[config.mk]
export PLATFORM = asap7
export DESIGN_NAME = cpu_step_controller
export DESIGN_NICKNAME = d
export VERILOG_FILES = /design/src/rtl/cpu_step_controller.sv
export SDC_FILE = /design/constraint.sdc
export NUM_CORES = 1
export LEC_CHECK = 0
export BUFFER_PORTS_ARGS = -buffer_cell BUFx3_ASAP7_75t_R
export CAP_MARGIN = 0
export CORE_MARGIN = 1
export CORE_UTILIZATION = 53
export CORNER = BC
export CTS_CLUSTER_DIAMETER = 25
export CTS_CLUSTER_SIZE = 14
export DETAILED_ROUTE_END_ITERATION = 8
export PLACE_DENSITY = 0.88
export SYNTH_ARGS = -nofsm -noshare
export SYNTH_HDL_FRONTEND = slang
export SYNTH_SLANG_ARGS = --single-unit
[constraint.sdc]
# times in ps, capacitances in fF
create_clock -name clock -period 330 [get_ports clock]
set_input_delay 49.5 -clock clock [delete_from_list [all_inputs] [get_ports clock]]
set_output_delay 49.5 -clock clock [all_outputs]
set_load 5 [all_outputs]
[src/rtl/cpu_step_controller.sv]
// Step-enable sequencer for the board computer: reset pulses, manual step, free-run and PC breakpoint.
// Optional per-run step budget is compiled in with `define CPU_STEP_BUDGET_EN.
module cpu_step_controller #(
  parameter int unsigned DEBOUNCE_CYCLES = 500000,
  parameter int unsigned COUNT_WIDTH     = 16,
  parameter int unsigned RESET_STEPS     = 2
) (
  input  logic                   clock,
  input  logic                   reset,
  input  logic                   run_mode,
  input  logic                   step_button,
  input  logic                   tick,
  input  logic [31:0]            pc,
  input  logic                   bp_enable,
  input  logic [31:0]            bp_addr,
`ifdef CPU_STEP_BUDGET_EN
  input  logic [15:0]            step_budget,
`endif
  output logic                   cpu_step,
  output logic                   cpu_reset,
  output logic                   halted,
  output logic [1:0]             state,
  output logic [COUNT_WIDTH-1:0] cycle_count
);

  localparam int unsigned DEB_W = $clog2(DEBOUNCE_CYCLES) + 1;
  localparam int unsigned RST_W = $clog2(RESET_STEPS + 2);

  typedef enum logic [1:0] {
    S_RESET_HOLD = 2'b00,
    S_IDLE       = 2'b01,
    S_RUN        = 2'b10,
    S_HALT       = 2'b11
  } fsm_t;

  fsm_t             fsm_q;
  logic [1:0]       sync_q;
  logic [DEB_W-1:0] deb_cnt;
  logic             deb_level;
  logic             step_event;
  logic             skip_bp;
  logic [RST_W-1:0] rst_cnt;
  logic             bp_hit_c;
  logic             budget_hit_c;

  assign state    = fsm_q;
  assign bp_hit_c = bp_enable && (pc == bp_addr) && !skip_bp;

  // Button path: a change of the synchronised level is accepted only after it persists.
  always_ff @(posedge clock) begin
    if (reset) begin
      sync_q     <= 2'b00;
      deb_cnt    <= '0;
      deb_level  <= 1'b0;
      step_event <= 1'b0;
    end else begin
      sync_q     <= {sync_q[0], step_button};
      step_event <= 1'b0;
      if (sync_q[1] == deb_level) begin
        deb_cnt <= '0;
      end else if (deb_cnt == DEB_W'(DEBOUNCE_CYCLES - 1)) begin
        deb_cnt    <= '0;
        deb_level  <= sync_q[1];
        step_event <= sync_q[1];
      end else begin
        deb_cnt <= deb_cnt + DEB_W'(1);
      end
    end
  end

`ifdef CPU_STEP_BUDGET_EN
  logic [15:0] run_cnt;

  assign budget_hit_c = (step_budget != 16'd0) && (run_cnt == step_budget);

  // Counts pulses issued in the current RUN visit; held at zero outside RUN.
  always_ff @(posedge clock) begin
    if (reset) begin
      run_cnt <= 16'd0;
    end else if (fsm_q != S_RUN) begin
      run_cnt <= 16'd0;
    end else if (run_mode && tick && !bp_hit_c && !budget_hit_c) begin
      run_cnt <= run_cnt + 16'd1;
    end
  end
`else
  assign budget_hit_c = 1'b0;
`endif

  // Mode sequencer; every output is a flop updated here.
  always_ff @(posedge clock) begin
    if (reset) begin
      fsm_q       <= S_RESET_HOLD;
      cpu_step    <= 1'b0;
      cpu_reset   <= 1'b1;
      halted      <= 1'b0;
      cycle_count <= '0;
      skip_bp     <= 1'b0;
      rst_cnt     <= '0;
    end else begin
      cpu_step <= 1'b0;
      case (fsm_q)
        S_RESET_HOLD: begin
          if (rst_cnt < RST_W'(RESET_STEPS)) begin
            cpu_step <= 1'b1;
            rst_cnt  <= rst_cnt + RST_W'(1);
          end else begin
            cpu_reset <= 1'b0;
            fsm_q     <= run_mode ? S_RUN : S_IDLE;
          end
        end
        S_IDLE: begin
          if (run_mode) begin
            fsm_q   <= S_RUN;
            skip_bp <= 1'b1;
          end else if (step_event) begin
            cpu_step    <= 1'b1;
            cycle_count <= cycle_count + COUNT_WIDTH'(1);
          end
        end
        S_RUN: begin
          if (!run_mode) begin
            fsm_q <= S_IDLE;
          end else if (tick) begin
            if (bp_hit_c || budget_hit_c) begin
              fsm_q  <= S_HALT;
              halted <= 1'b1;
            end else begin
              cpu_step    <= 1'b1;
              cycle_count <= cycle_count + COUNT_WIDTH'(1);
              skip_bp     <= 1'b0;
            end
          end
        end
        S_HALT: begin
          if (!run_mode) begin
            fsm_q  <= S_IDLE;
            halted <= 1'b0;
          end else if (step_event) begin
            cpu_step    <= 1'b1;
            cycle_count <= cycle_count + COUNT_WIDTH'(1);
          end
        end
        default: fsm_q <= S_RESET_HOLD;
      endcase
    end
  end

endmodule
==> summary.md, run 1 <==
| Metric | Value |
|---|---|
| Fin crit share | `0.868` |
| Inserted Clock Buffers | `5` |
| Combinational group share of total power | `0.253` |
| Via count | `between 2000 and 3000` |
| Pin count of the biggest net entering global routing | `23` |
| Post-Syn Nets | `360` |
| Yosys top cell by area | `DFFHQNx1` |
| Via-to-Cell Ratio | `between 6 and 7` |
| Routed WL | `slightly below 700 microns` |
| Detailed placement HPWL | `approximately 580 microns` |
| Final setup violation count | `0` |
| First-pass GRT wire length | `approximately 1100 microns` |
| Pwr per Cell Area | `9610 mW/mm^2` |
| # Post-CTS Setup Buffers | `0` |
| PostCTS Resize Cnt | `0` |
| Worst-Margin Slew | `94.4 ps` |
| Gpl congestion | `about 0.53` |
| Top cell type's share of synthesized area | `0.371` |
| Total track usage | `0.0780` |
| Crit path kind | `register to register` |
| Root buf cell | `BUFx2` |
| Clk network pwr share | `0.216` |
| Wire per inst | `between 1.5 and 2 microns` |
| Clock tree sinks | `between 40 and 50` |
| Overflow after GRT | `0` |
| Synth unique cells | `29` |
| Post-synthesis sequential area ratio | `0.371` |
| Post-route core utilization | `0.700` |
| Power Internal | `332 uW` |
| Worst path required time | `363 ps` |
| Row cnt | `30` |
| Sw Share | `0.271` |
| CTS Hold Bufs | `0` |
| Antenna diodes | `0` |
| Top cells by area, synth | `DFFHQNx1 37%, XOR2x2 13%, AND3x1 5.8%, INVx1 4.8%, OR3x1 4.4%` |
| Final hold vios | `0` |
| Placement Setup Slack | `~45 ps` |
| Nets@finish | `451` |
| Netlist Area Pre-Place | `approximately 38 sq um` |
| Input/output buffers | `90` |
| DRC | `0` |
| Initial DRT Pass Iterations | `3` |
| Crit path max fanout | `7` |
| Max_cap viols | `0` |
| Slew margin rel. | `0.705` |
| Area growth, synth to finish | `25.9%` |
| Worst EP arrival | `~320 ps` |
| DIE AREA | `about 110 sq um` |
| Starting Density | `0.556` |
| H-tree depth | `2` |
| DP Cell Count | `434` |
| Count of final max-slew check failures | `0` |
| Leakage | `approximately 31 nW` |
| RSZ-0062 raised after global routing | `false` |
| Share of layout cells above drive strength 1 | `0.440` |
| Worst-Skew Late Latency | `42 ps` |
| Longest Clk Path Bufs | `2` |
| Fmax | `roughly 3500 MHz` |
| Iter 0 DRT Violations | `slightly above 70` |
| CP startpoint kind | `register` |
| Antenna Nets Post-Route | `0` |
| #FFs+latches synth | `between 40 and 50` |
| Switching pwr | `between 100 and 150 uW` |
| Synth Warn # | `1` |
| Maximum vdd drop | `~3000 uV` |
| CTS tree | `done` |
| CTS clock-pin slew for the worst setup and hold paths | `~33 ps` |
| Status | `complete, no violations` |
| Hold WC Path Type | `input pin to register` |
| Synthesized area per cell | `0.130 sq um` |
| Seq pwr share | `0.531` |
| Die Y | `between 10 and 15 microns` |
| DIE WIDTH | `about 10 microns` |
| Final clock skew | `about 4.2 ps` |
| Worst Setup End Kind | `register` |
| Synth Instances | `290` |
| I/O pins | `approximately 90` |
| Final setup margin | `43.5 ps` |
| Crit path time final | `about 290 ps` |
| Setup TNS Final | `0 ps` |
| Non-filler instance count after layout | `about 440` |
| Core region area | `a little under 70 sq um` |
| Vias in the first global route | `around 2800` |
-- logic make-up (layout without fill, tap and decap cells) --
group,Yosys count,in the layout,share of synthesized area
AND/OR/NAND/NOR,112,112,0.275
flip-flops,48,48,0.371
buffers and inverters,48,140,0.0611
AO/OA/AOI/OAI,47,47,0.144
XOR/XNOR,35,35,0.149
-- power by group through the flow --
stage / Combinational, mW / Clock (mW) / Sequential [mW]
finish: 0.115 / 0.0987 / 0.242
global route: 0.120 / 0.105 / 0.243
detailed placement: 0.115 / 0 / 0.251
floorplan: 0.0776 / 0 / 0.250
CTS: 0.116 / 0.0998 / 0.242
global placement: 0.115 / 0 / 0.251
-- flip-flops by register name, indices dropped and copies added, names as in the netlist --
signal / cells
deb_cnt: 20
cycle_count: 16
rst_cnt: 2
state: 2
sync_q: 2
cpu_reset: 1
cpu_step: 1
deb_level: 1
halted: 1
skip_bp: 1
step_event: 1
-- metrics by stage --
stage	hold WS (ps)	total power, mW	instance area (sq um)
CTS	15.8	0.458	47.5
floorplan	32.8	0.328	37.7
global placement	33.8	0.366	46.9
finish	16.2	0.456	47.5
global route	14.7	0.468	47.5
detailed placement	33.5	0.366	46.9
-- metal layers --
metal | vias up | share of wire | wire, microns | global-route usage
M5 | 0 | 0.16 | 109 | 0.0711
M2 | 1407 | 0.34 | 232 | 0.148
M1 | 1160 | - | - | -
M7 | - | 0 | 0 | 0
M6 | 0 | 0 | 0 | 0
M4 | 81 | 0.068 | 47 | 0.0222
M3 | 160 | 0.44 | 301 | 0.145
-- cell type report --
cell class                 instances  area (sq um)
fill                             360          20.3
multi-input combinational        194          21.4
clock inverter                     3         0.219
sequential                        48          14.0
inverter                          41          1.79
tap                               60          1.75
timing repair buffer              91          7.96
clock buffer                       5         0.365
-- critical path, cell delays in order (launching register included) --
cell	delay [ps]
DFFHQNx1	53
OR5x1	50
OR5x1	45
OR3x1	31
OR3x1	31
OR3x1	27
XOR2x2	26
AND2x4	13
-- Yosys cell counts (all sizes together) --
cell / count
AND4: 5
OR3: 19
AOI221: 1
OAI22: 2
AO32: 1
OR5: 4
AND5: 1
OA211: 5
NOR3: 2
OR4: 10
INV: 41
AOI21: 3
AND2: 11
OR2: 9
AOI211: 1
AO31: 1
AO22: 3
OAI21: 9
XOR2: 30
AO21: 13
AO222: 1
XNOR2: 5
DFFHQN: 48
NAND2: 14
BUF: 7
AND3: 25
NOR2: 12
OA21: 7
-- placed cells by master (no fill, tap or decap), types with 2 or more instances in the layout --
cell type / instances
OAI21x1: 9
AND2x2: 10
OR4x1: 10
AND3x1: 25
XNOR2x2: 5
OAI22x1: 2
AOI21x1: 3
OA211x2: 5
BUFx3: 91
DFFHQNx1: 48
AND4x1: 5
INVx1: 41
OR2x2: 9
AO21x1: 13
NAND2x1: 14
INVx3: 3
OR3x1: 19
OA21x2: 7
OR5x1: 4
NOR2x1: 12
BUFx2: 5
XOR2x2: 30
NOR3x1: 2
AO22x1: 3
-- path summary, 6_finish.rpt --
kind | start | to | slack [ps] | cells after the start
setup / recovery | deb_cnt[0] | deb_cnt[19] | 44 | 7
hold / removal | step_button | sync_q[0] | 16 | 2
setup reg to reg | deb_cnt[0] | deb_cnt[19] | 44 | 7
hold reg to reg | sync_q[0] | sync_q[1] | 34 | 1
(Power assumes the default switching activity.)
==> run 2, diff against run 1 <==
--- a/config.mk
+++ b/config.mk
@@ -8,12 +8,13 @@
 export BUFFER_PORTS_ARGS = -buffer_cell BUFx3_ASAP7_75t_R
 export CAP_MARGIN = 0
 export CORE_MARGIN = 1
-export CORE_UTILIZATION = 53
+export CORE_UTILIZATION = 54
 export CORNER = BC
+export CTS_BUF_LIST = BUFx2_ASAP7_75t_R
 export CTS_CLUSTER_DIAMETER = 25
 export CTS_CLUSTER_SIZE = 14
 export DETAILED_ROUTE_END_ITERATION = 8
-export PLACE_DENSITY = 0.88
+export PLACE_DENSITY = 0.9
 export SYNTH_ARGS = -nofsm -noshare
 export SYNTH_HDL_FRONTEND = slang
 export SYNTH_SLANG_ARGS = --single-unit
==> run 2 against run 1 <==
Combinational power about the same. Total power increased by 0.26%. Sequential cell count unchanged. Routed wire length increased by 6.7%. Clock skew decreased by 0.58 ps. Highest routed layer unchanged.
==> summary.md, run 2 (same netlist as run 1, synthesis figures left out) <==
| Metric | Value |
|---|---|
| Worst-Skew Late Latency | `between 40 and 50 ps` |
| Post-route core utilization | `0.705` |
| Status | `complete, no violations` |
| Worst path required time | `about 360 ps` |
| # Post-CTS Setup Buffers | `0` |
| CTS tree | `done` |
| Max_cap viols | `0` |
| Initial DRT Pass Iterations | `2` |
| Input/output buffers | `90` |
| Via-to-Cell Ratio | `about 6.5` |
| Area growth, synth to finish | `25.9%` |
| DIE WIDTH | `~10 microns` |
| Worst hold path depth | `2` |
| R2R Path Start | `deb_cnt[0]` |
| Core region area | `67.4 sq um` |
| Commonest non-fill, non-tap cells in the layout | `91 x BUFx3, 48 x DFFHQNx1, 41 x INVx1` |
| GRT M2 Usage | `0.173` |
| Antenna diodes | `0` |
| Starting Density | `0.560` |
| Biggest register | `deb_cnt` |
| Pwr per Cell Area | `around 9600 mW/mm^2` |
| Leakage | `31.4 nW` |
| Nets@finish | `~450` |
| Die Y | `between 10 and 15 microns` |
| Clock tree sinks | `between 40 and 50` |
| Routed WL | `~740 microns` |
| CTS clock-pin slew for the worst setup and hold paths | `32 ps` |
| Hold EP | `sync_q[0]` |
| Maximum vdd drop | `3080 uV` |
| Fmax | `roughly 3500 MHz` |
| CTS Hold Bufs | `0` |
| Pin count of the biggest net entering global routing | `23` |
| Overflow after GRT | `0` |
| Longest Clk Path Bufs | `2` |
| Global route hottest layer | `M3` |
| Gpl congestion | `roughly 0.53` |
| Setup TNS Final | `0 ps` |
| H-tree depth | `2` |
| Count of final max-slew check failures | `0` |
| Crit path kind | `register to register` |
| Hold_sp | `step_button` |
| Root buf cell | `BUFx2` |
| Commonest non-fill, non-tap cell in the layout | `BUFx3` |
| Top Registers | `deb_cnt (20), cycle_count (16)` |
| Antenna Nets Post-Route | `0` |
| DRC | `0` |
| Share of layout cells above drive strength 1 | `0.440` |
| PostCTS Resize Cnt | `0` |
| Wire per inst | `1.67 microns` |
| CP startpoint kind | `register` |
| Placement Setup Slack | `around 45 ps` |
| Via count | `2866` |
| Worst-Margin Slew | `roughly 97 ps` |
| Crit path time final | `287 ps` |
| R2R Path End | `deb_cnt[19]` |
| RSZ-0062 raised after global routing | `false` |
| Worst Setup End Kind | `register` |
| Final setup violation count | `0` |
| Row cnt | `30` |
| First-pass GRT wire length | `around 1200 microns` |
| Total track usage | `0.0849` |
| Reg2reg setup slack | `around 43 ps` |
| Final hold vios | `0` |
| M3 Use GR | `0.174` |
| Fin crit share | `0.871` |
| Fill cell count | `around 330` |
| Iter 0 DRT Violations | `33` |
| Max reg flops | `20` |
| Final clock skew | `around 3.6 ps` |
| Vias in the first global route | `~2700` |
| DIE AREA | `between 100 and 150 sq um` |
| Slew margin rel. | `0.696` |
| I/O pins | `about 90` |
| Hold WC Path Type | `input pin to register` |
| Final setup margin | `between 40 and 50 ps` |
| Crit path max fanout | `7` |
| R2R cell count | `7` |
| Worst EP arrival | `approximately 320 ps` |
| Detailed placement HPWL | `~600 microns` |
| Inserted Clock Buffers | `5` |
| M4 Track Usage GR | `0.0305` |
## run 2: cell count changes in the layout (fill, tap and decap cells not counted)
| cell | previous run | this run |
|---|---|---|
| INVx4 | 0 | 1 |
| INVx2 | 0 | 1 |
| INVx3 | 3 | 1 |
## run 2: worst max path at each step
stage | slack [ps] | depth (start not counted) | to | startpoint
global route | 36 | 7 | deb_cnt[19] | deb_cnt[0]
floorplan | 55 | 7 | deb_cnt[19] | deb_cnt[0]
global placement | 49 | 8 | cycle_count[2] | bp_addr[12]
finish | 43 | 7 | deb_cnt[19] | deb_cnt[0]
detailed placement | 45 | 7 | deb_cnt[19] | deb_cnt[0]
CTS | 43 | 7 | deb_cnt[19] | deb_cnt[0]
## run 2: worst max-delay path, stage by stage (launching register included)
cell	delay (ps)
DFFHQNx1	53
OR5x1	50
OR5x1	46
OR3x1	31
OR3x1	31
OR3x1	27
XOR2x2	26
AND2x4	13
## run 2: metrics by stage
stage                     power (mW)  instances  hold slack [ps]  instance area, sq um
after CTS                      0.459        442             14.9                  47.5
after detailed placement       0.367        434             34.1                  46.9
after floorplan                0.328        290             32.8                  37.7
after global routing           0.470        442             12.4                  47.5
after global placement         0.366        434             34.4                  46.9
final                          0.457        442             15.4                  47.5
## run 2: area by class of cell
type,instances,area [sq um],share of cell area
clock buffer,5,0.365,0.00768
clock inverter,3,0.219,0.00461
inverter,41,1.79,0.0378
multi-input combinational,194,21.4,0.451
sequential,48,14.0,0.295
tap,60,1.75,0.0368
timing repair buffer,91,7.96,0.168
## run 2: report_power, final
part / switching [mW] / internal [mW] / total (mW) / leakage, nW
combinational: 0.0446 / 0.0716 / 0.116 / 23.2
sequential: 0.00784 / 0.235 / 0.243 / 7.86
clock: 0.0729 / 0.0258 / 0.0987 / 0.364
total: 0.125 / 0.332 / 0.457 / 31.4
## run 2: per-layer routing
| layer | routed length, microns | up-vias |
|---|---|---|
| M1 | - | 1160 |
| M2 | 251 | 1461 |
| M3 | 353 | 182 |
| M4 | 76 | 63 |
| M5 | 56 | 0 |
| M6 | 0 | 0 |
| M7 | 0 | - |
==> run 3, diff against run 2 <==
--- a/config.mk
+++ b/config.mk
@@ -5,15 +5,18 @@
 export SDC_FILE = /design/constraint.sdc
 export NUM_CORES = 1
 export LEC_CHECK = 0
-export BUFFER_PORTS_ARGS = -buffer_cell BUFx3_ASAP7_75t_R
+export ABC_CLOCK_PERIOD_IN_PS = 330
 export CAP_MARGIN = 0
+export CELL_PAD_IN_SITES_DETAIL_PLACEMENT = 1
+export CELL_PAD_IN_SITES_GLOBAL_PLACEMENT = 1
 export CORE_MARGIN = 1
-export CORE_UTILIZATION = 54
+export CORE_UTILIZATION = 50
 export CORNER = BC
 export CTS_BUF_LIST = BUFx2_ASAP7_75t_R
 export CTS_CLUSTER_DIAMETER = 25
 export CTS_CLUSTER_SIZE = 14
 export DETAILED_ROUTE_END_ITERATION = 8
+export DONT_BUFFER_PORTS = 1
 export PLACE_DENSITY = 0.9
 export SYNTH_ARGS = -nofsm -noshare
 export SYNTH_HDL_FRONTEND = slang
==> run 3 against run 2 <==
First-iteration DRC count grew 39%. Worst setup slack gained 3.1 ps. Final area shrank 16%. Cell count shrank 19%. Non-clock buffer count shrank 87. Sequential power is essentially flat. Utilization shrank 15 points. Via count shrank 14%. Global-route usage shrank 1.0 points. Routed wire length shrank 3.7%. Critical path type unchanged. Largest cell class unchanged. Hold slack lost 10 ps. Combinational power shrank 29%.
==> summary.md, run 3 (same netlist as run 1, synthesis figures left out) <==
| Metric | Value |
|---|---|
| Worst-Skew Late Latency | `~42 ps` |
| Worst-Margin Slew | `~97 ps` |
| Clock tree sinks | `between 40 and 50` |
| Total track usage | `0.0749` |
| Die Y | `10.7 microns` |
| Final setup margin | `~46 ps` |
| Fmax | `3520 MHz` |
| First-pass GRT wire length | `around 1100 microns` |
| CP startpoint kind | `register` |
| Overflow after GRT | `0` |
| H-tree depth | `2` |
| DIE AREA | `about 110 sq um` |
| Vias in the first global route | `between 2000 and 3000` |
| RSZ-0062 raised after global routing | `false` |
| DRC | `0` |
| Final setup violation count | `0` |
| CTS tree | `done` |
| DIE WIDTH | `approximately 11 microns` |
| Setup TNS Final | `0 ps` |
| Slew margin rel. | `0.697` |
| Row cnt | `31` |
| Antenna diodes | `0` |
| Count of final max-slew check failures | `0` |
| Hold EP | `sync_q[0]` |
| R2R cell count | `7` |
| R2R Path End | `deb_cnt[19]` |
| Crit path time final | `284 ps` |
| Hold WC Path Type | `input pin to register` |
| R2R Path Start | `deb_cnt[0]` |
| Top Registers | `deb_cnt (20), cycle_count (16)` |
| Max_cap viols | `0` |
| Gpl congestion | `between 0.5 and 0.6` |
| Commonest non-fill, non-tap cell in the layout | `DFFHQNx1` |
| Worst Setup End Kind | `register` |
| Routed WL | `approximately 710 microns` |
| # Post-CTS Setup Buffers | `0` |
| Fin crit share | `0.862` |
| Maximum vdd drop | `between 2000 and 2500 uV` |
| Worst hold path depth | `1` |
| Antenna Nets Post-Route | `0` |
| Wire per inst | `approximately 2 microns` |
| Via-to-Cell Ratio | `around 6.9` |
| Final clock skew | `5.46 ps` |
| Placement Setup Slack | `about 45 ps` |
| Input/output buffers | `0` |
| Hold WS | `around 5 ps` |
| Iter 0 DRT Violations | `between 40 and 50` |
| I/O pins | `between 90 and 100` |
| Crit path kind | `register to register` |
| Reg2reg setup slack | `approximately 46 ps` |
| Core region area | `around 72 sq um` |
| Final hold vios | `0` |
| Worst EP arrival | `approximately 320 ps` |
| Starting Density | `0.521` |
| Root buf cell | `BUFx2` |
| Leakage | `roughly 25 nW` |
| Status | `complete, no violations` |
| Hold_sp | `step_button` |
| Commonest non-fill, non-tap cells in the layout | `48 x DFFHQNx1, 41 x INVx1, 30 x XOR2x2` |
| Longest Clk Path Bufs | `2` |
| Biggest register | `deb_cnt` |
| Share of layout cells above drive strength 1 | `0.275` |
| Crit path max fanout | `7` |
| Pin count of the biggest net entering global routing | `23` |
| Detailed placement HPWL | `approximately 580 microns` |
| CTS clock-pin slew for the worst setup and hold paths | `32 ps` |
| Nets@finish | `around 360` |
| Worst path required time | `between 300 and 400 ps` |
| Max reg flops | `20` |
| Inserted Clock Buffers | `5` |
| Area growth, synth to finish | `5.80%` |
| Via count | `2451` |
| Pwr per Cell Area | `~11000 mW/mm^2` |
| Initial DRT Pass Iterations | `4` |
## run 3: worst max-delay path by stage
stage               startpoint     endpoint  depth (start not counted)
floorplan           deb_cnt[0]  deb_cnt[19]                          7
global placement    deb_cnt[0]  deb_cnt[19]                          7
detailed placement  deb_cnt[0]  deb_cnt[19]                          7
CTS                 deb_cnt[0]  deb_cnt[19]                          7
global route        deb_cnt[0]  deb_cnt[19]                          7
finish              deb_cnt[0]  deb_cnt[19]                          7
## run 3: what timing repair did
item | CTS | global route
hold endpoints to repair | 2 | 2
resized for setup | 0 | 0
hold buffers | 1 | 2
## run 3: layer usage
layer | GRT usage | vias up | share of wire | routed length (microns)
M4 | 0.0292 | 81 | 0.079 | 56
M1 | - | 986 | - | -
M7 | 0 | - | 0 | 0
M6 | 0 | 0 | 0 | 0
M5 | 0.0446 | 0 | 0.12 | 85
M2 | 0.144 | 1247 | 0.34 | 240
M3 | 0.150 | 137 | 0.46 | 328
## run 3: per-stage QoR
step | power [mW] | instances | util | cell area, sq um
final | 0.425 | 357 | 0.552 | 39.9
after global placement | 0.331 | 346 | 0.541 | 39.1
after global routing | 0.437 | 357 | 0.552 | 39.9
after detailed placement | 0.333 | 346 | 0.541 | 39.1
after floorplan | 0.328 | 290 | - | 37.7
after CTS | 0.427 | 355 | 0.550 | 39.7
## run 3: power breakdown
group          internal [mW]  switching (mW)
sequential             0.235         0.00796
combinational         0.0468          0.0356
clock                 0.0262          0.0737
## run 3: layout make-up
class	count	area (sq um)
fill	518	32.4
timing repair buffer	4	0.306
multi-input combinational	194	21.4
sequential	48	14.0
inverter	41	1.79
tap	62	1.81
clock buffer	5	0.365
clock inverter	3	0.219
## run 3: worst max-delay path: stages (launching register included)
cell      delay, ps
DFFHQNx1         52
OR5x1            50
OR5x1            46
OR3x1            32
OR3x1            31
OR3x1            26
XOR2x2           26
AND2x4           13
